==> config.mk <==
export PLATFORM = ihp-sg13g2
export DESIGN_NAME = cam_host_seq
export DESIGN_NICKNAME = d
export VERILOG_FILES = /design/src/rtl/cam_host_seq.sv
export SDC_FILE = /design/constraint.sdc
export NUM_CORES = 1
export LEC_CHECK = 0
export BUFFER_PORTS_ARGS = -buffer_cell sg13g2_buf_2
export CAP_MARGIN = 20
export CELL_PAD_IN_SITES_DETAIL_PLACEMENT = 0
export CELL_PAD_IN_SITES_GLOBAL_PLACEMENT = 2
export CORE_MARGIN = 35
export CORE_UTILIZATION = 35
export DETAILED_ROUTE_END_ITERATION = 12
export PLACE_DENSITY_LB_ADDON = 0.12
export SLEW_MARGIN = 40
export SYNTH_ARGS = -nofsm -noshare
export SYNTH_HDL_FRONTEND = slang
export SYNTH_SLANG_ARGS = --single-unit
==> constraint.sdc <==
create_clock -name clk -period 1.3 [get_ports clk]
set_clock_uncertainty 0.1 [all_clocks]
set_input_delay 0.13 -clock clk [delete_from_list [all_inputs] [get_ports clk]]
set_output_delay 0.13 -clock clk [all_outputs]
set_load 0.01 [all_outputs]
==> src/rtl/cam_host_seq.sv <==
// Host-side command sequencer for a byte-wide CAM.
// Takes WRITE / LOOKUP / CLEAR commands, serialises them onto cam_ui as a
// header byte (plus a data byte for WRITE), then waits a bounded number of
// cycles for the CAM response strobe on cam_uo[7] and presents the result on a
// valid/ready response port.
// Optional build macro: CAM_HOST_SEQ_STATS_EN adds saturating hit/miss/error
// counters on extra output ports.
//
// state       | meaning
// ------------+-----------------------------------------------------------
// S_IDLE      | ready for a command; cam_ui idle
// S_SEND_HDR  | header byte on cam_ui (zero for the reserved opcode)
// S_SEND_DATA | WRITE value byte on cam_ui
// S_WAIT_RSP  | watching cam_uo[7]; timer counts toward TIMEOUT
// S_RESP      | rsp_valid high until rsp_ready
module cam_host_seq #(
   parameter int unsigned TIMEOUT = 15
) (
   input  logic       clk,
   input  logic       rst,
   input  logic       cmd_valid,
   output logic       cmd_ready,
   input  logic [1:0] cmd_op,
   input  logic [3:0] cmd_key,
   input  logic [3:0] cmd_val,
   output logic [7:0] cam_ui,
   input  logic [7:0] cam_uo,
   output logic       rsp_valid,
   input  logic       rsp_ready,
   output logic       rsp_hit,
   output logic [3:0] rsp_val,
`ifdef CAM_HOST_SEQ_STATS_EN
   output logic       rsp_err,
   output logic [7:0] hit_cnt,
   output logic [7:0] miss_cnt,
   output logic [7:0] err_cnt
`else
   output logic       rsp_err
`endif
);

   localparam logic [1:0] OP_WRITE = 2'b00;
   localparam logic [1:0] OP_RSVD  = 2'b11;

   // Terminal count: the timer reads TIMEOUT-1 during the last allowed WAIT cycle.
   localparam logic [7:0] TIMER_TC = 8'(TIMEOUT - 1);

   typedef enum logic [2:0] {
      S_IDLE,
      S_SEND_HDR,
      S_SEND_DATA,
      S_WAIT_RSP,
      S_RESP
   } state_t;

   state_t     state;
   logic [1:0] op_q;
   logic [3:0] key_q;
   logic [3:0] val_q;
   logic [7:0] timer;

   assign cmd_ready = (state == S_IDLE);

`ifdef CAM_HOST_SEQ_STATS_EN
   function automatic logic [7:0] sat_inc(input logic [7:0] c);
      return (c == 8'hFF) ? c : c + 8'd1;
   endfunction
`endif

   // Main sequencer: state, registered CAM bus, response payload and timer.
   always_ff @(posedge clk) begin
      if (rst) begin
         state     <= S_IDLE;
         op_q      <= 2'b00;
         key_q     <= 4'h0;
         val_q     <= 4'h0;
         timer     <= 8'h00;
         cam_ui    <= 8'h00;
         rsp_valid <= 1'b0;
         rsp_hit   <= 1'b0;
         rsp_val   <= 4'h0;
         rsp_err   <= 1'b0;
`ifdef CAM_HOST_SEQ_STATS_EN
         hit_cnt   <= 8'h00;
         miss_cnt  <= 8'h00;
         err_cnt   <= 8'h00;
`endif
      end else begin
         case (state)
            S_IDLE: begin
               cam_ui <= 8'h00;
               if (cmd_valid) begin
                  op_q  <= cmd_op;
                  key_q <= cmd_key;
                  val_q <= cmd_val;
                  state <= S_SEND_HDR;
                  // The reserved opcode never reaches the CAM, so its header slot stays zero.
                  cam_ui <= (cmd_op == OP_RSVD) ? 8'h00 : {1'b1, cmd_op, 1'b0, cmd_key};
               end
            end

            S_SEND_HDR: begin
               if (op_q == OP_RSVD) begin
                  cam_ui    <= 8'h00;
                  rsp_valid <= 1'b1;
                  rsp_hit   <= 1'b0;
                  rsp_val   <= 4'h0;
                  rsp_err   <= 1'b1;
                  state     <= S_RESP;
`ifdef CAM_HOST_SEQ_STATS_EN
                  err_cnt   <= sat_inc(err_cnt);
`endif
               end else if (op_q == OP_WRITE) begin
                  cam_ui <= {4'b0000, val_q};
                  state  <= S_SEND_DATA;
               end else begin
                  cam_ui <= 8'h00;
                  timer  <= 8'h00;
                  state  <= S_WAIT_RSP;
               end
            end

            S_SEND_DATA: begin
               cam_ui <= 8'h00;
               timer  <= 8'h00;
               state  <= S_WAIT_RSP;
            end

            S_WAIT_RSP: begin
               cam_ui <= 8'h00;
               // A strobe on the terminal-count cycle still counts as a real response.
               if (cam_uo[7]) begin
                  rsp_valid <= 1'b1;
                  rsp_hit   <= cam_uo[6];
                  rsp_val   <= cam_uo[3:0];
                  rsp_err   <= 1'b0;
                  state     <= S_RESP;
`ifdef CAM_HOST_SEQ_STATS_EN
                  if (cam_uo[6]) hit_cnt  <= sat_inc(hit_cnt);
                  else           miss_cnt <= sat_inc(miss_cnt);
`endif
               end else if (timer == TIMER_TC) begin
                  rsp_valid <= 1'b1;
                  rsp_hit   <= 1'b0;
                  rsp_val   <= 4'h0;
                  rsp_err   <= 1'b1;
                  state     <= S_RESP;
`ifdef CAM_HOST_SEQ_STATS_EN
                  err_cnt   <= sat_inc(err_cnt);
`endif
               end else begin
                  timer <= timer + 8'd1;
               end
            end

            S_RESP: begin
               cam_ui <= 8'h00;
               if (rsp_ready) begin
                  rsp_valid <= 1'b0;
                  state     <= S_IDLE;
               end
            end

            default: begin
               cam_ui    <= 8'h00;
               rsp_valid <= 1'b0;
               state     <= S_IDLE;
            end
         endcase
      end
   end

endmodule
==> impl_metrics.env, run 1 <==
export IMPL_finalHoldViolCount=0
export IMPL_start_kind="flip-flop"
export IMPL_yosysUniqueCellTypes=32
export IMPL_cts_num_sinks=31
export IMPL_cts_made_buffers=9
export IMPL_synth_main_ff_cell="dfrbpq_1"
export IMPL_busiest_layer="Metal2"
export IMPL_antenna_found_initial=0
export IMPL_fin_nets=292
export IMPL_drv_fanout=0
export IMPL_synth_seq_cells=31
export IMPL_p_comb_share_pct=12.3
export IMPL_path_max_fanout=8
export IMPL_path_class="flip-flop to flip-flop"
export IMPL_avgSynthCellArea_sq_um=16.6
export IMPL_cp_data_required_time_ns=1.30
export IMPL_dr_wl_metal4_microns=79
export IMPL_globalplace_congestion=0.501
export IMPL_fillers=497
export IMPL_metal3_length_microns=2570
export IMPL_initialDrtViolationCount=41
export IMPL_cts_setup_buffers=0
export IMPL_tightest_slew_ns=0.206
export IMPL_multiInputGateArea_sq_um=1150
export IMPL_p_total_mw=2.10
export IMPL_area_delta_synth_final_pct=29.7
export IMPL_vias=1397
export IMPL_ys_seq_area_share_pct=51.7
export IMPL_synth_top_cell_area_share_pct=51.7
export IMPL_setup_viol=0
export IMPL_rsz0062_at_grt="false"
export IMPL_final_util_pct=48.0
export IMPL_core_sq_um=7930
export IMPL_place_ws_ns=0.0403
export IMPL_hpwl_microns=4860
export IMPL_global_route_usage_metal2_pct=8.20
export IMPL_intPower_mw=1.72
export IMPL_overflow=0
export IMPL_grt_max_degree=9
export IMPL_dr_pass1_iters=4
export IMPL_clk_latency_ns=0.22
export IMPL_cts_tree="done"
export IMPL_leakagePower_nw=272
export IMPL_cts_root_buf="buf_4"
export IMPL_die_x_microns=162
export IMPL_postSynthCellCount=177
export IMPL_fp_dieArea_sq_um=26100
export IMPL_io_pins=38
export IMPL_routed_wl_microns=6150
export IMPL_clock_fmax_ghz=0.835
export IMPL_seqCellArea_sq_um=1520
export IMPL_relSlewSlack_pct=91.8
export IMPL_tap_cells=0
export IMPL_period_share_pct=92.1
export IMPL_grt_util_metal4_pct=0
export IMPL_die_y_microns=162
export IMPL_cts_max_level=3
export IMPL_start_util_pct=37.0
export IMPL_post_route_min_period_ns=1.20
export IMPL_grt_usage_pct=3.33
export IMPL_vdd_drop_max_v=0.00478
export IMPL_place_area_sq_um=3380
export IMPL_p_sw_mw=0.387
export IMPL_grt_pass1_wl_microns=9420
export IMPL_power_frac_seq_pct=64.7
export IMPL_via_per_inst=5.19
export IMPL_drtAntennaViolNets=0
export IMPL_fin_tns_setup_ns=0
export IMPL_drc=0
export IMPL_grt_pass1_vias=1467
export IMPL_arrival_ns=1.20
export IMPL_slew_viol_final=0
export IMPL_hold_class="primary input to flip-flop"
export IMPL_p_clk_share_pct=23.0
export IMPL_power_density_nw_per_um2=553
export IMPL_gr_usage_metal3_pct=5.40
export IMPL_max_cap_viol_count=0
export IMPL_clkTransAtPathRegs_ns=0.04
export IMPL_end_kind="flip-flop"
export IMPL_wl_per_cell_microns=22.9
export IMPL_final_cell_area_sq_um=3810
export IMPL_yosys_top_cells_area="dfrbpq_1 52%, nand2_1 8.2%, nor3_1 4.9%"
export IMPL_port_buffers=34
export IMPL_metal2_length_microns=3480
export IMPL_syn_area_sq_um=2940
export IMPL_antenna_cells=0
export IMPL_ys_warn_count=1
export IMPL_num_rows=23
export IMPL_layout_drive_gt1_share_pct=20.4
export IMPL_setup_ws_ns=0.103
export IMPL_yosysTopAreaCell="dfrbpq_1"
export IMPL_p_sw_share_pct=18.4
export IMPL_max_clock_path_buffers=2
export IMPL_status="completed"
power groups by stage:
stage	clock (mW)	combinational [mW]	sequential [mW]
floorplan	0	0.163	1.38
global placement	0	0.218	1.38
detailed placement	0	0.225	1.38
CTS	0.496	0.257	1.36
global route	0.536	0.289	1.36
finish	0.483	0.258	1.36
cells in the mapped netlist, types with 2 or more instances:
master,count
buf_8,2
inv_1,17
nor4_2,3
dfrbpq_1,31
a21oi_1,14
nor2_1,4
buf_1,3
nand3_1,4
nand2b_1,2
or2_1,3
nor3_1,16
and2_1,3
and4_1,2
buf_2,2
o21ai_1,14
a21o_1,3
mux2_1,6
buf_4,2
nand2_1,33
layout by cell type (no fill, tap or decap):
cell / n
nand3_1: 4
nor4_2: 3
nor3_2: 1
o21ai_1: 14
nor2_2: 1
tielo: 1
xor2_1: 1
mux2_1: 6
a21oi_1: 13
nand3b_1: 1
inv_1: 18
nor2_1: 4
nand2b_1: 2
or3_2: 1
nor3_1: 16
buf_1: 7
a21o_1: 3
buf_2: 38
buf_4: 9
a221oi_1: 1
and4_2: 1
or2_1: 3
and2_1: 3
nand2_1: 33
tiehi: 31
and4_1: 2
dfrbpq_1: 31
a21oi_2: 1
nor4_1: 1
nand4_1: 1
dlygate4sd3_1: 17
nor2b_1: 1
routing by layer:
layer	part of all wire (%)	up-vias
Metal1	-	765
Metal3	42	25
Metal5	0.42	-
Metal2	57	604
Metal4	1.3	3
worst paths after layout:
check	start	endpoint	slack, ns	cells after the start
worst max-delay path	state[1]	timer[6]	0.10	5
worst min-delay path	rsp_ready	state[2]	0.05	4
worst max register to register	state[1]	timer[6]	0.10	5
worst min register to register	rsp_val[0]	rsp_val[0]	0.20	2
final cells by class:
class | count | area share [%]
flip-flops and latches | 31 | 39.9
inverters | 17 | 2.43
tie cells | 32 | 6.10
clock inverters | 1 | 0.143
multi-input cells | 117 | 30.3
clock buffers | 9 | 3.43
repair buffers | 62 | 17.7
state kept, by name (all words and copies together) (netlist names):
name,flops
timer,8
cam_ui,7
rsp_val,4
val_q,4
state,3
op_q,2
rsp_err,1
rsp_hit,1
rsp_valid,1
cell families after synthesis:
| kind of cell | after synthesis | synth area share [%] |
|---|---|---|
| xor+xnor | 1 | 0.494 |
| compound gates | 32 | 10.4 |
| simple gates | 78 | 24.5 |
| other cells | 2 | 0.494 |
| buf+inv | 27 | 8.65 |
| mux | 6 | 3.71 |
| flops | 31 | 51.7 |
stage by stage:
step                hold WS, ns  cells
detailed placement        0.187    242
finish                   0.0499    269
floorplan                0.0858    207
global placement          0.181    242
CTS                      0.0416    269
global route             0.0400    269
what timing repair did:
item / 4_1_cts / 5_1_grt
resized for setup: 0 / 4
endpoints found under the setup margin: 0 / 11
hold buffers: 17 / 0
endpoints found under the hold margin: 22 / 0
critical path, cell delays in order, from the launching register on:
cell,delay [ns]
dfrbpq_1,0.20
or2_1,0.11
nand4_1,0.15
buf_2,0.17
nor4_2,0.17
mux2_1,0.19
Power figures use the tool's default switching activity.
==> run 2, diff against run 1 <==
--- a/config.mk
+++ b/config.mk
@@ -5,12 +5,13 @@
 export SDC_FILE = /design/constraint.sdc
 export NUM_CORES = 1
 export LEC_CHECK = 0
+export ABC_AREA = 1
 export BUFFER_PORTS_ARGS = -buffer_cell sg13g2_buf_2
 export CAP_MARGIN = 20
 export CELL_PAD_IN_SITES_DETAIL_PLACEMENT = 0
 export CELL_PAD_IN_SITES_GLOBAL_PLACEMENT = 2
 export CORE_MARGIN = 35
-export CORE_UTILIZATION = 35
+export CORE_UTILIZATION = 34
 export DETAILED_ROUTE_END_ITERATION = 12
 export PLACE_DENSITY_LB_ADDON = 0.12
 export SLEW_MARGIN = 40
==> run 2 against run 1 <==
Net effect: count of clock-buffer cells in the layout unchanged; worst setup slack got worse by 0.010 ns; via count decreased by 5.2%; register-to-register slack barely moved; sequential share of layout area increased by 1.8 points; critical path type unchanged.
==> impl_metrics.env, run 2 <==
export IMPL_p_total_mw=2.81
export IMPL_metal3_length_microns=2540
export IMPL_vias=1325
export IMPL_path_max_fanout=6
export IMPL_fin_tns_setup_ns=0
export IMPL_io_pins=38
export IMPL_arrival_ns=1.20
export IMPL_cts_num_sinks=31
export IMPL_path_class="flip-flop to flip-flop"
export IMPL_largest_register_ffs=8
export IMPL_end_kind="flip-flop"
export IMPL_wl_per_cell_microns=22.5
export IMPL_finalHoldViolCount=0
export IMPL_grt_max_degree=9
export IMPL_die_y_microns=160
export IMPL_via_per_inst=5.00
export IMPL_vdd_drop_max_v=0.00677
export IMPL_fin_nets=288
export IMPL_p_clk_share_pct=17.5
export IMPL_final_cell_area_sq_um=3640
export IMPL_metal2_length_microns=3400
export IMPL_slew_viol_final=0
export IMPL_drtAntennaViolNets=0
export IMPL_synthMuxAreaShare_pct=0
export IMPL_instances_no_fill=265
export IMPL_synth_most_common_cell="dfrbpq_1"
export IMPL_fillers=489
export IMPL_start_kind="flip-flop"
export IMPL_avgSynthCellArea_sq_um=15.7
export IMPL_synth_xor_area_share_pct=0
export IMPL_setup_viol=0
export IMPL_multiInputGateArea_sq_um=1080
export IMPL_seqCellArea_sq_um=1520
export IMPL_final_common_cell="buf_2"
export IMPL_intPower_mw=2.05
export IMPL_routed_wl_microns=5960
export IMPL_start_util_pct=35.3
export IMPL_post_route_min_period_ns=1.21
export IMPL_hold_class="primary input to flip-flop"
export IMPL_cts_made_buffers=9
export IMPL_yosys_top_cells_area="dfrbpq_1 55%, nor2_1 6.0%, a21oi_1 5.6%"
export IMPL_synth_comb_area_leader="simple AND/OR/NAND/NOR gates"
export IMPL_synth_seq_cells=31
export IMPL_cp_data_required_time_ns=1.29
export IMPL_power_density_nw_per_um2=771
export IMPL_clock_fmax_ghz=0.829
export IMPL_tightest_slew_ns=0.298
export IMPL_initialDrtViolationCount=54
export IMPL_overflow=0
export IMPL_grt_pass1_wl_microns=9300
export IMPL_clk_latency_ns=0.22
export IMPL_area_delta_synth_final_pct=31.4
export IMPL_ys_warn_count=1
export IMPL_final_util_pct=46.4
export IMPL_relSlewSlack_pct=88.1
export IMPL_grt_usage_pct=3.33
export IMPL_postSynthCellCount=177
export IMPL_antenna_found_initial=0
export IMPL_p_comb_share_pct=25.6
export IMPL_dp_cells=241
export IMPL_drc=0
export IMPL_layout_common_cells="34 x buf_2, 31 x dfrbpq_1, 31 x tiehi"
export IMPL_reg_top3="timer: 8 flops, cam_ui: 7 flops"
export IMPL_dr_wl_metal4_microns=20
export IMPL_hpwl_microns=4780
export IMPL_die_x_microns=160
export IMPL_max_clock_path_buffers=2
export IMPL_cts_max_level=3
export IMPL_max_cap_viol_count=0
export IMPL_power_frac_seq_pct=56.9
export IMPL_ys_seq_area_share_pct=54.8
export IMPL_status="completed"
export IMPL_core_sq_um=7850
export IMPL_antenna_cells=0
export IMPL_clkTransAtPathRegs_ns=0.04
export IMPL_port_buffers=34
export IMPL_grt_pass1_vias=1434
export IMPL_period_share_pct=92.8
export IMPL_layout_drive_gt1_share_pct=25.3
export IMPL_yosys_top_cells_count="31 x dfrbpq_1, 23 x nor2_1, 18 x inv_1, 17 x a21oi_1, 16 x nand2_1"
export IMPL_yosysTopAreaCell="dfrbpq_1"
export IMPL_topRoutingLayerUsed="Metal4"
export IMPL_synth_simple_gate_area_share_pct=26.4
export IMPL_synth_main_ff_cell="dfrbpq_1"
export IMPL_synth_compound_area_share_pct=12.4
export IMPL_yosysUniqueCellTypes=24
export IMPL_place_area_sq_um=3300
export IMPL_cts_tree="done"
export IMPL_leakagePower_nw=277
export IMPL_dr_pass1_iters=4
export IMPL_cts_root_buf="buf_4"
export IMPL_p_sw_share_pct=26.8
export IMPL_globalplace_congestion=0.486
export IMPL_num_rows=23
export IMPL_regMostFlops="timer"
export IMPL_fp_dieArea_sq_um=25700
export IMPL_synth_top_cell_area_share_pct=54.8
export IMPL_rsz0062_at_grt="false"
export IMPL_drv_fanout=0
export IMPL_syn_area_sq_um=2770
export IMPL_tap_cells=0
export IMPL_p_sw_mw=0.753
run 2: cell count changes after synthesis, moves of 4 or more:
cell and delta:
nor2_1 +19, inv_2 +4, o21ai_1 -7, nor2_2 +5, nand2_2 +8, nor2b_1 +8, mux2_1 -6, nand2_1 -17
nor3_1 -7, a22oi_1 +9
run 2: final cells by class:
cell class	count	area share, %
flip-flops and latches	31	41.7
multi-input cells	118	29.6
repair buffers	51	14.8
tie cells	32	6.37
inverters	23	3.78
clock buffers	9	3.59
clock inverters	1	0.149
run 2: stage by stage:
| step | worst slack (ns) | hold slack (ns) |
|---|---|---|
| after floorplan | 0.263 | 0.0887 |
| after global placement | 0.143 | 0.177 |
| after detailed placement | 0.113 | 0.180 |
| after CTS | 0.0875 | 0.00201 |
| after global routing | 0.00225 | 0.00108 |
| final | 0.0931 | 0.00847 |
run 2: kinds of logic after synthesis:
| group | count (synthesis) |
|---|---|
| AND/OR/NAND/NOR | 83 |
| other | 2 |
| flip-flops | 31 |
| AO/OA/AOI/OAI | 35 |
| buffers and inverters | 26 |
run 2: path summary, 6_finish.rpt:
| path | cells past startpoint | startpoint | end | slack (ns) |
|---|---|---|---|---|
| worst max-delay path | 10 | state[0] | timer[2] | 0.09 |
| worst min-delay path | 3 | cam_uo[3] | rsp_val[3] | 0.008 |
| worst max register to register | 10 | state[0] | timer[2] | 0.09 |
| worst min register to register | 2 | rsp_err | rsp_err | 0.19 |
run 2: power by group through the flow:
stage	Sequential [mW]	Combinational [mW]	Clock [mW]
after global placement	1.61	0.693	0
final	1.60	0.719	0.490
after detailed placement	1.61	0.706	0
after floorplan	1.61	0.470	0
after global routing	1.61	0.817	0.552
after CTS	1.60	0.728	0.501
run 2: worst max-delay path, cell delays in order (launching register included):
cell,delay [ns]
dfrbpq_1,0.25
inv_4,0.05
nor2_2,0.08
nand2_2,0.06
nand2_2,0.05
nand2_2,0.07
nor2_2,0.06
nand2_2,0.13
nor2_2,0.09
nor2_1,0.04
nor3_1,0.09
run 2: timing repair:
item,CTS,global route
hold endpoints to repair,13,2
setup buffers,0,2
endpoints found under the setup margin,0,4
hold buffers,10,2
resized for setup,0,0
run 2: routing by layer:
metal / up-vias / GRT usage [%]
Metal1: 747 / -
Metal2: 570 / 8.21
Metal3: 8 / 5.38
Metal4: 0 / 0
Metal5: - / 0
==> run 3, diff against run 2 <==
--- a/config.mk
+++ b/config.mk
@@ -14,6 +14,7 @@
 export CORE_UTILIZATION = 34
 export DETAILED_ROUTE_END_ITERATION = 12
 export PLACE_DENSITY_LB_ADDON = 0.12
+export RECOVER_POWER = 100
 export SLEW_MARGIN = 40
 export SYNTH_ARGS = -nofsm -noshare
 export SYNTH_HDL_FRONTEND = slang
==> run 3 against run 2 <==
Net effect: critical path depth did not move; flip-flop and latch count did not move; global-route usage did not move; routed wire length fell by 0.22%; worst hold slack barely moved; critical path type unchanged; critical endpoint is now timer[5]; largest power group unchanged.
==> impl_metrics.env, run 3 (same netlist as run 2, synthesis figures left out) <==
export IMPL_tap_cells=0
export IMPL_post_cts_resized=0
export IMPL_via_per_inst=4.96
export IMPL_wl_per_cell_microns=22.4
export IMPL_globalplace_congestion=0.486
export IMPL_end_kind="flip-flop"
export IMPL_arrival_ns=1.18
export IMPL_tightest_slew_ns=0.287
export IMPL_dr_pass1_iters=4
export IMPL_relSlewSlack_pct=88.6
export IMPL_final_cell_area_sq_um=3610
export IMPL_drv_fanout=0
export IMPL_routed_wl_microns=5950
export IMPL_layout_drive_gt1_share_pct=19.6
export IMPL_die_y_microns=160
export IMPL_final_util_pct=46.0
export IMPL_metal3_length_microns=2520
export IMPL_dp_cells=241
export IMPL_die_x_microns=160
export IMPL_fin_nets=288
export IMPL_status="completed"
export IMPL_period_share_pct=91.8
export IMPL_port_buffers=34
export IMPL_layout_common_cells="31 x dfrbpq_1, 31 x tiehi, 23 x nor2_1"
export IMPL_grt_pass1_wl_microns=9300
export IMPL_hold_class="primary input to flip-flop"
export IMPL_metal2_length_microns=3370
export IMPL_fp_dieArea_sq_um=25700
export IMPL_clock_fmax_ghz=0.838
export IMPL_cts_tree="done"
export IMPL_vdd_drop_max_v=0.00668
export IMPL_grt_usage_pct=3.33
export IMPL_start_util_pct=35.3
export IMPL_cp_data_required_time_ns=1.29
export IMPL_max_clock_path_buffers=2
export IMPL_rsz0062_at_grt="false"
export IMPL_slew_viol_final=0
export IMPL_cts_num_sinks=31
export IMPL_area_delta_synth_final_pct=30.2
export IMPL_grt_max_degree=9
export IMPL_overflow=0
export IMPL_cts_max_level=3
export IMPL_max_cap_viol_count=0
export IMPL_cts_made_buffers=9
export IMPL_setup_ws_ns=0.107
export IMPL_vias=1315
export IMPL_r2r_slack_ns=0.11
export IMPL_path_max_fanout=7
export IMPL_grt_pass1_vias=1434
export IMPL_leakagePower_nw=278
export IMPL_antenna_found_initial=0
export IMPL_place_ws_ns=0.113
export IMPL_drc=0
export IMPL_p_total_mw=2.79
export IMPL_core_sq_um=7850
export IMPL_path_class="flip-flop to flip-flop"
export IMPL_fin_tns_setup_ns=0
export IMPL_start_kind="flip-flop"
export IMPL_regMostFlops="timer"
export IMPL_hold_ws_ns=0.00891
export IMPL_clk_latency_ns=0.22
export IMPL_post_route_min_period_ns=1.19
export IMPL_initialDrtViolationCount=54
export IMPL_reg_top3="timer: 8 flops, cam_ui: 7 flops"
export IMPL_drtAntennaViolNets=0
export IMPL_dr_wl_metal4_microns=52
export IMPL_hpwl_microns=4780
export IMPL_num_rows=23
export IMPL_instances_no_fill=265
export IMPL_finalHoldViolCount=0
export IMPL_antenna_cells=0
export IMPL_largest_register_ffs=8
export IMPL_power_density_nw_per_um2=772
export IMPL_io_pins=38
export IMPL_clkTransAtPathRegs_ns=0.04
export IMPL_cts_root_buf="buf_4"
export IMPL_place_area_sq_um=3300
export IMPL_setup_viol=0
run 3: cell count changes in the layout (fill, tap and decap cells not counted):
cell,delta
buf_2,-14
nor3_1,+1
buf_1,+14
nor3_2,-1
run 3: final timing paths:
kind                            startpoint  cells past startpoint          to
worst max-delay path              state[2]                     10    timer[5]
worst min-delay path             cam_uo[3]                      3  rsp_val[3]
worst max register to register    state[2]                     10    timer[5]
worst min register to register     rsp_err                      2     rsp_err
run 3: layer usage:
layer	GRT usage [%]	vias to the layer above	share of wire, %
Metal1	-	746	-
Metal2	8.21	559	57
Metal3	5.38	10	42
Metal4	0	0	0.87
Metal5	0	-	0
run 3: repair_timing:
| action | 4_1_cts | 5_1_grt |
|---|---|---|
| endpoints found under the setup margin | 0 | 4 |
| setup buffers | 0 | 2 |
| hold buffers | 10 | 2 |
| endpoints found under the hold margin | 13 | 2 |
run 3: final cells by class:
type                    count  area (sq um)
inverters                  23           138
tie cells                  32           232
clock inverters             1          5.44
fillers                   491          4230
multi-input cells         118          1070
repair buffers             51           515
clock buffers               9           131
flip-flops and latches     31          1520
run 3: worst max-delay path: stages (launching register included):
cell and delay [ns]:
dfrbpq_1 0.26, inv_2 0.06, nand2_2 0.04, nor2_2 0.06, nand2_2 0.05, inv_2 0.07
nor2_2 0.08, nand2_2 0.13, nor2_2 0.09, nor2_1 0.04, nor3_1 0.08
run 3: power breakdown:
group          total [mW]  switching (mW)  internal, mW
Sequential           1.60          0.0736          1.52
Combinational       0.701           0.440         0.261
Clock               0.491           0.235         0.255
